<file path="src/rtl/jtvigil_rom_arb_pkg.sv">
// Shared definitions for the jtvigil ROM slot arbiter.
// Holds the FSM state encoding, the client index constants and the
// round-robin pick helper used by the arbiter top level.
package jtvigil_rom_arb_pkg;

  typedef enum logic [1:0] {
    ST_IDLE = 2'd0,
    ST_REQ  = 2'd1,
    ST_DROP = 2'd2,
    ST_GAP  = 2'd3
  } arb_state_t;

  localparam logic CLIENT0 = 1'b0;  // object line drawer
  localparam logic CLIENT1 = 1'b1;  // scroll/tile fetcher

  // Round-robin choice: a lone pending client wins outright; on a tie the
  // client that was not served last wins.
  function automatic logic pick_client(input logic pend0, input logic pend1,
                                       input logic last_gnt);
    logic sel;
    if (pend0 && pend1) begin
      sel = ~last_gnt;
    end else if (pend0) begin
      sel = CLIENT0;
    end else begin
      sel = CLIENT1;
    end
    return sel;
  endfunction

endpackage

</file>
<file path="src/rtl/jtvigil_rom_arb_cache.sv">
// One-entry hit cache for a single ROM fetch client.
// Keeps the last address served to the client, its data and a valid flag.
// Ports:
//   clk, rst      clock, asynchronous active-high reset
//   cs_i, addr_i  client request and address
//   load_i        capture load_addr_i/load_data_i and mark the entry valid
//   data_o        latched data returned to the client
//   hit_o         entry valid and address matches (ignores cs_i)
//   ok_o          client is requesting and hits the entry
module jtvigil_rom_arb_cache #(
  parameter int AW = 18,
  parameter int DW = 32
) (
  input  logic          clk,
  input  logic          rst,
  input  logic          cs_i,
  input  logic [AW-1:0] addr_i,
  input  logic          load_i,
  input  logic [AW-1:0] load_addr_i,
  input  logic [DW-1:0] load_data_i,
  output logic [DW-1:0] data_o,
  output logic          hit_o,
  output logic          ok_o
);

  logic [AW-1:0] la_q, la_d;
  logic [DW-1:0] data_q, data_d;
  logic          v_q, v_d;

  always_comb begin
    la_d   = la_q;
    data_d = data_q;
    v_d    = v_q;
    if (load_i) begin
      la_d   = load_addr_i;
      data_d = load_data_i;
      v_d    = 1'b1;
    end
  end

  // The entry only ever invalidates on reset; a new address forces a refetch.
  always_ff @(posedge clk or posedge rst) begin
    if (rst) begin
      la_q   <= '0;
      data_q <= '0;
      v_q    <= 1'b0;
    end else begin
      la_q   <= la_d;
      data_q <= data_d;
      v_q    <= v_d;
    end
  end

  assign hit_o  = v_q && (addr_i == la_q);
  assign ok_o   = cs_i && hit_o;
  assign data_o = data_q;

endmodule

</file>
<file path="src/rtl/jtvigil_rom_arb.sv">
// Two-client arbiter for a single SDRAM ROM slot.
// Client 0 (object line drawer) and client 1 (scroll/tile fetcher) each get
// a private cs/addr/data/ok port backed by a one-entry hit cache. Misses are
// sequenced onto the SDRAM slot round-robin; sd_ok is masked for OKDLY
// cycles after issue so a stale ok from the previous access is never taken.
// Ports:
//   rst, clk                 asynchronous active-high reset, clock
//   c0_cs/c0_addr/c0_data/c0_ok   client 0 port
//   c1_cs/c1_addr/c1_data/c1_ok   client 1 port
//   sd_cs/sd_addr/sd_data/sd_ok   SDRAM slot port
//   busy                     a transaction is in flight (state != IDLE)
module jtvigil_rom_arb
  import jtvigil_rom_arb_pkg::*;
#(
  parameter int AW    = 18,
  parameter int DW    = 32,
  parameter int OKDLY = 2
) (
  input  logic          rst,
  input  logic          clk,
  input  logic          c0_cs,
  input  logic [AW-1:0] c0_addr,
  output logic [DW-1:0] c0_data,
  output logic          c0_ok,
  input  logic          c1_cs,
  input  logic [AW-1:0] c1_addr,
  output logic [DW-1:0] c1_data,
  output logic          c1_ok,
  output logic          sd_cs,
  output logic [AW-1:0] sd_addr,
  input  logic [DW-1:0] sd_data,
  input  logic          sd_ok,
  output logic          busy
);

  localparam int AGEW = (OKDLY < 1) ? 1 : $clog2(OKDLY + 1);
  localparam logic [AGEW-1:0] AGE_MAX = AGEW'(OKDLY);

  arb_state_t    state_q, state_d;
  logic          gnt_q, gnt_d;
  logic          last_gnt_q, last_gnt_d;
  logic [AGEW-1:0] age_q, age_d;
  logic          sd_cs_q, sd_cs_d;
  logic [AW-1:0] sd_addr_q, sd_addr_d;

  logic          hit0, hit1;
  logic          pend0, pend1;
  logic          load0, load1;
  logic          g_cs;
  logic [AW-1:0] g_addr;
  logic          g_match;
  logic          qual_ok;
  logic          pick;

  jtvigil_rom_arb_cache #(.AW(AW), .DW(DW)) u_cache0 (
    .clk        (clk),
    .rst        (rst),
    .cs_i       (c0_cs),
    .addr_i     (c0_addr),
    .load_i     (load0),
    .load_addr_i(sd_addr_q),
    .load_data_i(sd_data),
    .data_o     (c0_data),
    .hit_o      (hit0),
    .ok_o       (c0_ok)
  );

  jtvigil_rom_arb_cache #(.AW(AW), .DW(DW)) u_cache1 (
    .clk        (clk),
    .rst        (rst),
    .cs_i       (c1_cs),
    .addr_i     (c1_addr),
    .load_i     (load1),
    .load_addr_i(sd_addr_q),
    .load_data_i(sd_data),
    .data_o     (c1_data),
    .hit_o      (hit1),
    .ok_o       (c1_ok)
  );

  assign pend0 = c0_cs && !hit0;
  assign pend1 = c1_cs && !hit1;
  assign pick  = pick_client(pend0, pend1, last_gnt_q);

  // The granted client must still want exactly the address on the slot,
  // otherwise the returning data belongs to nobody.
  assign g_cs    = (gnt_q == CLIENT1) ? c1_cs   : c0_cs;
  assign g_addr  = (gnt_q == CLIENT1) ? c1_addr : c0_addr;
  assign g_match = g_cs && (g_addr == sd_addr_q);
  assign qual_ok = sd_ok && (age_q == AGE_MAX);

  always_comb begin
    state_d    = state_q;
    gnt_d      = gnt_q;
    last_gnt_d = last_gnt_q;
    age_d      = age_q;
    sd_cs_d    = sd_cs_q;
    sd_addr_d  = sd_addr_q;
    load0      = 1'b0;
    load1      = 1'b0;
    case (state_q)
      ST_IDLE: begin
        if (pend0 || pend1) begin
          gnt_d     = pick;
          sd_addr_d = (pick == CLIENT1) ? c1_addr : c0_addr;
          sd_cs_d   = 1'b1;
          age_d     = '0;
          state_d   = ST_REQ;
        end
      end
      ST_REQ: begin
        if (age_q != AGE_MAX) age_d = age_q + AGEW'(1);
        if (!g_match) begin
          // The SDRAM request cannot be withdrawn; if its ok is already
          // qualified this cycle, discard it right away.
          if (qual_ok) begin
            sd_cs_d    = 1'b0;
            last_gnt_d = gnt_q;
            state_d    = ST_GAP;
          end else begin
            state_d = ST_DROP;
          end
        end else if (qual_ok) begin
          load0      = (gnt_q == CLIENT0);
          load1      = (gnt_q == CLIENT1);
          sd_cs_d    = 1'b0;
          last_gnt_d = gnt_q;
          state_d    = ST_GAP;
        end
      end
      ST_DROP: begin
        if (age_q != AGE_MAX) age_d = age_q + AGEW'(1);
        if (qual_ok) begin
          sd_cs_d    = 1'b0;
          last_gnt_d = gnt_q;
          state_d    = ST_GAP;
        end
      end
      ST_GAP: begin
        // One low cycle on sd_cs so the controller sees a fresh edge.
        state_d = ST_IDLE;
      end
      default: state_d = ST_IDLE;
    endcase
  end

  always_ff @(posedge clk or posedge rst) begin
    if (rst) begin
      state_q    <= ST_IDLE;
      gnt_q      <= CLIENT0;
      last_gnt_q <= CLIENT1;  // client 0 wins the first tie
      age_q      <= '0;
      sd_cs_q    <= 1'b0;
      sd_addr_q  <= '0;
    end else begin
      state_q    <= state_d;
      gnt_q      <= gnt_d;
      last_gnt_q <= last_gnt_d;
      age_q      <= age_d;
      sd_cs_q    <= sd_cs_d;
      sd_addr_q  <= sd_addr_d;
    end
  end

  assign sd_cs   = sd_cs_q;
  assign sd_addr = sd_addr_q;
  assign busy    = (state_q != ST_IDLE);

endmodule

</file>
<file path="config.mk">
export PLATFORM = asap7
export DESIGN_NAME = jtvigil_rom_arb
export DESIGN_NICKNAME = d
export VERILOG_FILES = /design/src/rtl/jtvigil_rom_arb_pkg.sv /design/src/rtl/jtvigil_rom_arb_cache.sv /design/src/rtl/jtvigil_rom_arb.sv
export SDC_FILE = /design/constraint.sdc
export NUM_CORES = 1
export LEC_CHECK = 0
export ABC_AREA = 1
export BUFFER_PORTS_ARGS = -buffer_cell BUFx2_ASAP7_75t_R
export CAP_MARGIN = 20
export CORE_AREA = 1 1 27 14.3
export CORNER = WC
export CTS_CLUSTER_SIZE = 28
export DETAILED_ROUTE_END_ITERATION = 8
export DIE_AREA = 0 0 28 15.3
export PLACE_DENSITY_LB_ADDON = 0.3
export SLEW_MARGIN = 20
export SYNTH_ARGS = -nofsm -noshare
export SYNTH_HDL_FRONTEND = slang
export SYNTH_SLANG_ARGS = --single-unit
</file>
<file path="constraint.sdc">
# times in ps, capacitances in fF
create_clock -name clk -period 1077 [get_ports clk]
set_input_delay 215.4 -clock clk [delete_from_list [all_inputs] [get_ports clk]]
set_output_delay 215.4 -clock clk [all_outputs]
set_load 5 [all_outputs]
</file>
Word-level counts from Yosys, hierarchy flattened --
Cells that the tools add are included.
Operators by class: add/subtract/negate cells 1, equality and inequality tests 11, multiplexer cells 22, bitwise gates (word level) 2, reduce and logical (&&, ||, !) cells 20
Operators by type and width (number):
- equality test 18 bit | 3
- two-way mux 18 bit | 2
- two-way mux 1 bit | 12
- two-way mux 2 bit | 5
- logical AND 1 bit | 9
- one-hot mux 2 bit (4 select lines) | 1
- equality test 2 bit, second input constant | 3
- AND reduction 3 bit | 2
- inequality test 2 x 1 -> 1 bit, second input constant | 2
- inequality test 2 bit, second input constant | 2
- one-hot mux 2 bit (2 select lines) | 1
- AND reduction 2 bit | 2
- nonzero test 2 bit | 2
- adder 2 x 1 -> 2 bit, second input constant | 1
- equality test 2 x 1 -> 1 bit, second input constant | 1
- zero test 1 bit | 2
- zero test 2 bit | 1
- NOT 1 bit | 2
- one-hot mux 1 bit (2 select lines) | 1
- OR reduction 2 bit | 1
- logical OR 1 bit | 1
Word-level totals: register bits 127, input port bits 73, output and inout port bits 86, logic and storage cells 68

Depth between registers and ports, before layout --
Gate-level depths: netlist of the first run.
depth in word-level cells 7, gate-level depth with buffers 14, depth with buffers taken out 12

Hierarchy --
From an unflattened synthesis of the first run, not the netlist that was laid out.
Unflattened totals: cell total of the unflattened synthesis 869, area total of the unflattened synthesis 116.246 um2
Modules (own cells, without submodules):
- jtvigil_rom_arb_cache | times used 2, cells each 241, area an instance 36.523 um2, sequential area each 19.333 um2
- jtvigil_rom_arb | times used 1, cells each 387, area an instance 43.201 um2, sequential area each 9.477 um2

Worst setup path after synthesis of the first run --
No wires, ideal clock.
kind input to output, start input c1_addr[17], end output c1_ok, arrival time 432.1 ps, data required time 861.6 ps, setup slack 429.5 ps, stages on the path 8, path buffers 1, cell sequence BUFx2 -> OAI22x1 -> INVx1 -> NAND2x1 -> INVx1 -> NAND2x1 -> NOR2x1 -> AND3x1
On the way: cells in the longest elaborated chain, start to end 3
Ends and longest elaborated chain:
- start: declaration | line jtvigil_rom_arb.sv:26 | input logic [AW-1:0] c1_addr,
- equality test 18 bit | line jtvigil_rom_arb_cache.sv:54 | assign hit_o = v_q && (addr_i == la_q);
- logical AND 1 bit | line jtvigil_rom_arb_cache.sv:54
- logical AND 1 bit | line jtvigil_rom_arb_cache.sv:55 | assign ok_o = cs_i && hit_o;
- end: declaration | line jtvigil_rom_arb.sv:28 | output logic c1_ok,
No other way between the ends.

Worst setup path in the final report of the first run --
start register gnt_q, end register u_cache1.data_q[13], in the netlist u_cache1.data_o[13]
On the way: cells in the longest elaborated chain, start to end 5, elaborated cells on any way between the ends 7, classes of those cells eq/ne: 1; mux: 5; reduce/logical: 1
Ends and longest elaborated chain:
- start: declaration | line jtvigil_rom_arb.sv:40 | logic gnt_q, gnt_d;
- start signal: assignment | line jtvigil_rom_arb.sv:157 | gnt_q <= gnt_d;
- two-way mux 18 bit | line jtvigil_rom_arb.sv:88 | assign g_addr = (gnt_q == CLIENT1) ? c1_addr : c0_addr;
- equality test 18 bit | line jtvigil_rom_arb.sv:89 | assign g_match = g_cs && (g_addr == sd_addr_q);
- logical AND 1 bit | line jtvigil_rom_arb.sv:89
- two-way mux 1 bit * | line jtvigil_rom_arb.sv:113 | if (!g_match) begin
- two-way mux 1 bit * | line jtvigil_rom_arb.sv:101 | case (state_q)
- end signal: assignment | line jtvigil_rom_arb_cache.sv:49 | data_q <= data_d;
- end: declaration | line jtvigil_rom_arb_cache.sv:27 | logic [DW-1:0] data_q, data_d;
Mark *: on every way between the ends. The rest lies on a longest branch, timed or not. A chain may end at the register's enable or synchronous reset.

==> metrics.txt, run 1 <==
status=completed; H-tree depth=4; xor/xnor share of the synthesized area=2.64%; Highest Clock Rate=1260 MHz; P_sw=180 uW; vias in the first global route=8926; # hold bufs at CTS=0; Max FO, Critical Path=29; critical path startpoint category=register; worst-case clock skew=8.86 ps; ANT cells=0; critical path buffer and inverter count=3; Post-Syn Area=140 um^2; setup TNS=0 ps; CP top delay family=simple AND/OR/NAND/NOR gates; ratio of cells with drive above 1 in the final layout=29.1%; top_reg_cell synth=DFFASRHQNx1; vias post-DR=9326; minimum clock period=796 ps; largest family of logic cells by synthesized area=simple AND/OR/NAND/NOR gates; Net Sw Frac=42.9%; Internal Power=238 uW; Unique masters post-synth=34; Die H=15.3 um; starting density of the core=41.7%; RSZ-0062 raised after global routing=no; Crit. Startpoint=gnt_q; LEAKAGE=1.63 uW; clock latency on the worst-skew pair=115 ps; number of DRC markers in iteration 0=183; Critical Path RT=1156 ps; final std cells w/o fill=1358; maximum VDD drop=1.33 mV; area grow syn2layout=15.4%; pre-CTS WS=298 ps; critical path arrival=875 ps; Worst setup EP type=register; largest area contributor in the netlist=DFFASRHQNx1; Avg Inst Size Synth=0.146 um^2; Die Span X=28 um; Synthesis Warnings=1; post-synthesis adder-cell area fraction=0%; die area=428 um^2; max-slew violation count=0; Row Count=48; Logic pwr share=41.1%; max cap viols=0; Clock Pin Slew Worst Setup and Hold Paths=19 ps; CP max-delay cell=BUFx2; hold_ws=82.7 ps; Clock power frac=36.8%; Final GP Congestion=0.573; vias per std cell=6.87; router iterations before antenna repair=4; worst reg2reg startpoint=gnt_q; Root Driver=BUFx8; critical path, cell by cell=BUFx2 -> NAND2x1 -> OAI21x1 -> XOR2x2 -> NAND2x1 -> INVx1 -> NAND2x1 -> NOR2x1 -> NAND3x2 -> BUFx5 -> OAI21x1 -> NAND2x2; worst hold-check path type=reg -> reg; first-pass GRT wire length=4810 um; Remaining Overflow, GRT=0; clk sink count=127; post-synthesis simple-gate area fraction=36.0%; asr flop ratio synth=100%; count of state elements after synthesis=127; sequential area share after synthesis=34.3%; routed wire length per instance=2.28 um; largest net degree at the start of global routing=60; P per Cell Area=2590 nW/um^2; Global Route Usage Sum=9.04%; launch point of the worst hold path=age_q[1]; CTS buffer count=17; most common cell in the netlist=OAI21x1; Final Hold Vio Count=0; core area=337 um^2; cts repair resizes=0; Layout Nets=1297; Crit path top cell by count=NAND2x1; Detailed Place HPWL=2280 um; Post-synth top cells=155 x OAI21x1, 147 x INVx1, 127 x DFFASRHQNx1, 126 x NAND2x1, 86 x NAND3x1; final core occ=48.1%; final cycle utilization of the critical path=73.9%; r2r setup slk=281 ps; Worst Max-Slew Pin Slew=247 ps; slowest stage delay, CP=112 ps; CTS tree=built; worst setup margin=281 ps; post-route ant nets=0; Max Root-Sink Buffers=2; DP Cell Count=1326; final WL=3100 um; Mapped Cells=961; Setup violations, final=0; port bufs=158; Flop pwr share=22.1%; Synth top area share=34.3%; critical path class=reg -> reg; post-synthesis compound-gate area fraction=15.9%; Rel. slew slack=22.9%; setup bufs post-CTS=0; synth top area cells=DFFASRHQNx1 34%, OAI21x1 13%, NAND3x1 9.8%; DRC=0; I/O pin count=159
state kept, by name, indices dropped and copies added (netlist names):
signal           cells
u_cache1.v_q         1
sd_addr             18
state_q              2
age_q                2
last_gnt_q           1
u_cache0.la_q       18
u_cache1.la_q       18
u_cache1.data_o     32
gnt_q                1
u_cache0.data_o     32
u_cache0.v_q         1
sd_cs                1
cells by family (layout without fill, tap and decap cells):
family,count (synthesis),after routing
AO/OA/AOI/OAI,190,190
XOR/XNOR,23,23
buffers and inverters,217,367
flip-flops,127,127
other,1,127
AND/OR/NAND/NOR,403,403
routing by layer:
layer | routed length (um) | global-route usage, % | share of wire [%]
M7 | 0 | 0 | 0
M6 | 0 | 0 | 0
M5 | 130 | 2.61 | 4.2
M4 | 258 | 2.94 | 8.3
M3 | 1540 | 18.4 | 50
M2 | 1170 | 20.1 | 38
power groups by stage:
stage	logic (uW)	clock network [uW]	registers, uW
floorplan	143	0	93.9
global placement	171	0	94.1
detailed placement	173	0	94.3
CTS	173	156	92.9
global route	180	161	93.5
finish	173	155	93.0
final timing paths:
path,endpoint,cells past startpoint
hold reg to reg,age_q[1],1
hold / removal,age_q[1],1
setup / recovery,u_cache1.data_o[13],12
min in group asynchronous,u_cache1.data_o[17],2
max in group asynchronous,last_gnt_q,3
setup reg to reg,u_cache1.data_o[13],12
layout make-up:
class,instances,area (um^2)
fillers,1705,175
multi-input cells,616,76.7
clock buffers,21,6.09
clock inverters,11,0.948
repair buffers,178,13.9
tie cells,127,5.55
inverters,157,7.17
flip-flops and latches,127,48.1
well taps,121,3.53
metrics by stage:
step           power (uW)  cell area, um^2
2_1_floorplan         237              146
3_3_place_gp          265              154
3_5_place_dp          267              155
4_1_cts               422              162
5_1_grt               435              162
6_report              420              162
layout by cell type, fill, tap and decap left out, types with 6 or more instances in the layout:
master       synthesis  routed
BUFx2               21     166
OAI21x1            155     155
DFFASRHQNx1        127     127
NAND3x1             86      86
NAND3x2             22      22
NAND2x2             69      69
NAND2x1            126     126
BUFx16f              0      18
AOI22x1              6       6
AND3x1               7       7
OAI22x1              6       6
NOR2x1              66      66
INVx2                8       8
TIEHIx1              1     127
AOI21x1             14      14
INVx4                0       7
AND2x2              13      13
INVx1              147     144
XOR2x2              19      19
INVx3                2       6
Power figures use the tool's default switching activity.
==> run 2, diff against run 1 <==
==> constraint.sdc (replaced) <==
# times in ps, capacitances in fF
create_clock -name clk -period 790 [get_ports clk]
set_input_delay 158 -clock clk [delete_from_list [all_inputs] [get_ports clk]]
set_output_delay 158 -clock clk [all_outputs]
set_load 5 [all_outputs]
==> metrics.txt, run 2 (same netlist as run 1, synthesis figures left out) <==
first-pass GRT wire length=4850 um; P per Cell Area=3530 nW/um^2; critical path buffer and inverter count=3; H-tree depth=4; CP top delay family=simple AND/OR/NAND/NOR gates; ratio of cells with drive above 1 in the final layout=29.2%; DRT M2 WL=1180 um; # hold bufs at CTS=0; ANT cells=0; critical path depth in cells=12; vias per std cell=6.82; critical path startpoint category=register; Max FO, Critical Path=36; Die Span X=28 um; fillcell total=1692; Root Driver=BUFx8; Detailed Place HPWL=2310 um; cts repair resizes=0; worst hold path stage count=1; max-slew violation count=0; most frequent cells in the layout=168 x BUFx2, 155 x OAI21x1, 144 x INVx1, 127 x DFFASRHQNx1, 127 x TIEHIx1; Remaining Overflow, GRT=0; minimum clock period=679 ps; critical path, cell by cell=BUFx2 -> OR2x2 -> NAND2x1 -> XOR2x1 -> NOR2x1 -> NAND2x1 -> NOR2x1 -> INVx2 -> NOR2x2 -> BUFx6f -> NAND3x1 -> NAND2x2; largest net degree at the start of global routing=61; Layout Nets=1300; Row Count=48; critical path arrival=754 ps; LEAKAGE=1.68 uW; Critical Path RT=865 ps; Final Hold Vio Count=0; setup bufs post-CTS=0; CTS tree=built; final core occ=48.5%; die area=428 um^2; Worst setup EP type=register; max cap viols=0; worst reg2reg path depth=12; Max Root-Sink Buffers=2; I/O pin count=159; Worst Max-Slew Pin Slew=234 ps; core area=337 um^2; Setup violations, final=0; status=completed; Clock Pin Slew Worst Setup and Hold Paths=18 ps; CP max-delay cell=BUFx2; final WL=3180 um; number of DRC markers in iteration 0=175; post-route ant nets=0; routed wire length per instance=2.34 um; area grow syn2layout=16.2%; CTS buffer count=17; clock latency on the worst-skew pair=115 ps; M3 WL=1600 um; Rel. slew slack=26.7%; port bufs=158; RSZ-0062 raised after global routing=no; DRC=0; worst setup margin=111 ps; M4 wire len=254 um; setup TNS=0 ps; slowest stage delay, CP=101 ps; Global Route Usage Sum=9.16%; Die H=15.3 um; final cycle utilization of the critical path=85.9%; router iterations before antenna repair=4; starting density of the core=41.7%; worst hold-check path type=reg -> reg; maximum VDD drop=1.89 mV; pre-CTS WS=125 ps; clk sink count=127; most common cell after layout, fill and taps aside=BUFx2; critical path class=reg -> reg; vias post-DR=9273; Highest Clock Rate=1470 MHz; worst-case clock skew=9.99 ps; vias in the first global route=8807; Final GP Congestion=0.572
==> run 2: path summary, 6_finish.rpt <==
path	slack, ps	end	from
min in group asynchronous	85	u_cache0.data_o[19]	rst
setup reg to reg	111	u_cache1.data_o[13]	gnt_q
hold / removal	84	age_q[1]	age_q[1]
max in group asynchronous	489	u_cache0.data_o[18]	rst
setup / recovery	111	u_cache1.data_o[13]	gnt_q
hold reg to reg	84	age_q[1]	age_q[1]
==> run 2: area by class of cell <==
cell class / instances / area [um^2] / area share (%)
Inverter: 157 / 7.19 / 4.41
Tie cell: 127 / 5.55 / 3.40
Multi-Input combinational cell: 616 / 76.7 / 47.0
Clock inverter: 3 / 0.233 / 0.143
Tap cell: 121 / 3.53 / 2.16
Sequential cell: 127 / 48.1 / 29.5
Timing Repair Buffer: 181 / 15.0 / 9.17
Clock buffer: 28 / 6.88 / 4.22
==> run 2: through the flow <==
step | cells | instance area (um^2) | hold WS [ps] | power (uW)
2_1_floorplan | 1087 | 146 | 79.0 | 322
3_3_place_gp | 1325 | 155 | 82.1 | 363
3_5_place_dp | 1325 | 155 | 84.5 | 364
4_1_cts | 1356 | 162 | 82.4 | 577
5_1_grt | 1360 | 163 | 81.4 | 595
6_report | 1360 | 163 | 84.1 | 576
==> run 2: routing by layer <==
| layer | up-vias | share of wire [%] | track usage [%] |
|---|---|---|---|
| M5 | 0 | 4.7 | 2.85 |
| M7 | - | 0 | 0 |
| M4 | 161 | 8.0 | 2.53 |
| M6 | 0 | 0 | 0 |
| M1 | 3386 | - | - |
| M3 | 489 | 50 | 18.8 |
| M2 | 5237 | 37 | 20.4 |
==> run 2: where the power goes <==
part           switching (uW)  leakage [uW]  internal [uW]
clock network            68.6         0.149            143
registers                10.2         0.245            116
logic                     161          1.29           74.7
==> run 3, diff against run 2 <==
--- a/config.mk
+++ b/config.mk
@@ -13,7 +13,7 @@
 export CTS_CLUSTER_SIZE = 28
 export DETAILED_ROUTE_END_ITERATION = 8
 export DIE_AREA = 0 0 28 15.3
-export PLACE_DENSITY_LB_ADDON = 0.3
+export PLACE_DENSITY_LB_ADDON = 0.25
 export SLEW_MARGIN = 20
 export SYNTH_ARGS = -nofsm -noshare
 export SYNTH_HDL_FRONTEND = slang
==> metrics.txt, run 3 (same netlist as run 1, synthesis figures left out) <==
H-tree depth=4; Final GP Congestion=0.563; Worst Max-Slew Pin Slew=250 ps; Rel. slew slack=21.7%; I/O pin count=159; most common cell after layout, fill and taps aside=BUFx2; CTS tree=built; Register Area=48.1 um^2; worst hold-check path type=in -> async; final cycle utilization of the critical path=87.8%; Die Span X=28 um; setup bufs post-CTS=0; footprint of the multi-input gates=76.7 um^2; routed wire length per instance=2.32 um; ANT cells=0; port bufs=158; clock latency on the worst-skew pair=115 ps; critical path class=reg -> reg; Final Hold Vio Count=0; setup TNS=0 ps; Global Route Usage Sum=9.08%; Die H=15.3 um; vias post-DR=9293; maximum VDD drop=1.57 mV; number of DRC markers in iteration 0=144; RSZ-0062 raised after global routing=no; fillcell total=1744; Highest Signal Layer=M5; area grow syn2layout=15.2%; final core occ=48.1%; pre-CTS WS=120 ps; router iterations before antenna repair=4; vias per std cell=6.84; worst reg2reg path depth=13; max cap viols=0; Clock Pin Slew Worst Setup and Hold Paths=19 ps; Layout Nets=1300; Row Count=48; core area=337 um^2; r2r setup slk=96 ps; Remaining Overflow, GRT=0; P per Cell Area=3460 nW/um^2; # hold bufs at CTS=0; DRT M2 WL=1210 um; critical path, cell by cell=BUFx3 -> OR2x2 -> NAND2x1 -> NAND2x1 -> NAND2x1 -> NOR2x1 -> NAND2x1 -> NOR2x1 -> INVx2 -> NOR2x2 -> BUFx6f -> NAND3x1 -> NAND2x2; cts repair resizes=0; Highest Clock Rate=1440 MHz; vias in the first global route=8825; Detailed Place HPWL=2330 um; clk sink count=127; CP max-delay cell=DFFASRHQNx1; Root Driver=BUFx8; slowest stage delay, CP=96 ps; RR Endpoint=u_cache0.data_o[11]; first-pass GRT wire length=4830 um; ratio of cells with drive above 1 in the final layout=29.2%; LEAKAGE=1.63 uW; most frequent cells in the layout=168 x BUFx2, 155 x OAI21x1, 144 x INVx1, 127 x DFFASRHQNx1, 127 x TIEHIx1; worst-case clock skew=9.82 ps; M4 wire len=229 um; max-slew violation count=0; DRC=0; M3 WL=1570 um; worst setup margin=96.4 ps; Max Root-Sink Buffers=2; Crit path top cell by count=NAND2x1; post-route ant nets=0; Critical Path RT=866 ps; minimum clock period=694 ps; die area=428 um^2; starting density of the core=41.7%; final WL=3150 um; critical path arrival=770 ps; Setup violations, final=0; Worst setup EP type=register; Max FO, Critical Path=35; status=completed; worst reg2reg startpoint=gnt_q; largest net degree at the start of global routing=51; CTS buffer count=17; critical path startpoint category=register
==> run 3: layout make-up <==
class	count	area share (%)
multi-input cells	616	47.4
flip-flops and latches	127	29.7
repair buffers	181	8.77
inverters	157	4.44
clock buffers	21	3.59
tie cells	127	3.43
well taps	121	2.18
clock inverters	9	0.468
==> run 3: per-layer routing <==
| metal | vias up | GRT usage (%) |
|---|---|---|
| M3 | 480 | 18.6 |
| M7 | - | 0 |
| M1 | 3385 | - |
| M5 | 0 | 2.71 |
| M4 | 143 | 2.42 |
| M6 | 0 | 0 |
| M2 | 5285 | 20.5 |
==> run 3: worst max-delay path, delay by kind of cell, from the launching register on <==
family	cells	cell delay, ps
AND/OR/NAND/NOR	10	317
flip-flops	1	96
buffers and inverters	3	194
==> run 3: how the worst max path moves through the flow <==
stage | from | endpoint
global placement | gnt_q | u_cache0.data_o[8]
finish | gnt_q | u_cache0.data_o[11]
floorplan | c1_addr[0] | u_cache0.data_o[0]
CTS | gnt_q | u_cache0.data_o[11]
detailed placement | gnt_q | u_cache0.data_o[11]
global route | gnt_q | u_cache0.data_o[11]
==> run 3: through the flow <==
stage | instance area [um^2] | cells | hold WS [ps] | power (uW)
2_1_floorplan | 146 | 1087 | 79.0 | 322
4_1_cts | 162 | 1359 | 82.1 | 562
6_report | 162 | 1359 | 79.3 | 560
5_1_grt | 162 | 1359 | 80.3 | 580
3_5_place_dp | 155 | 1329 | 83.7 | 363
3_3_place_gp | 155 | 1327 | 81.9 | 361
==> run 3: power breakdown <==
| part | switching (uW) | leakage, uW | internal (uW) |
|---|---|---|---|
| combinational | 159 | 1.25 | 73.5 |
| sequential | 10.4 | 0.245 | 116 |
| clock | 72.7 | 0.137 | 126 |
| total | 242 | 1.63 | 316 |
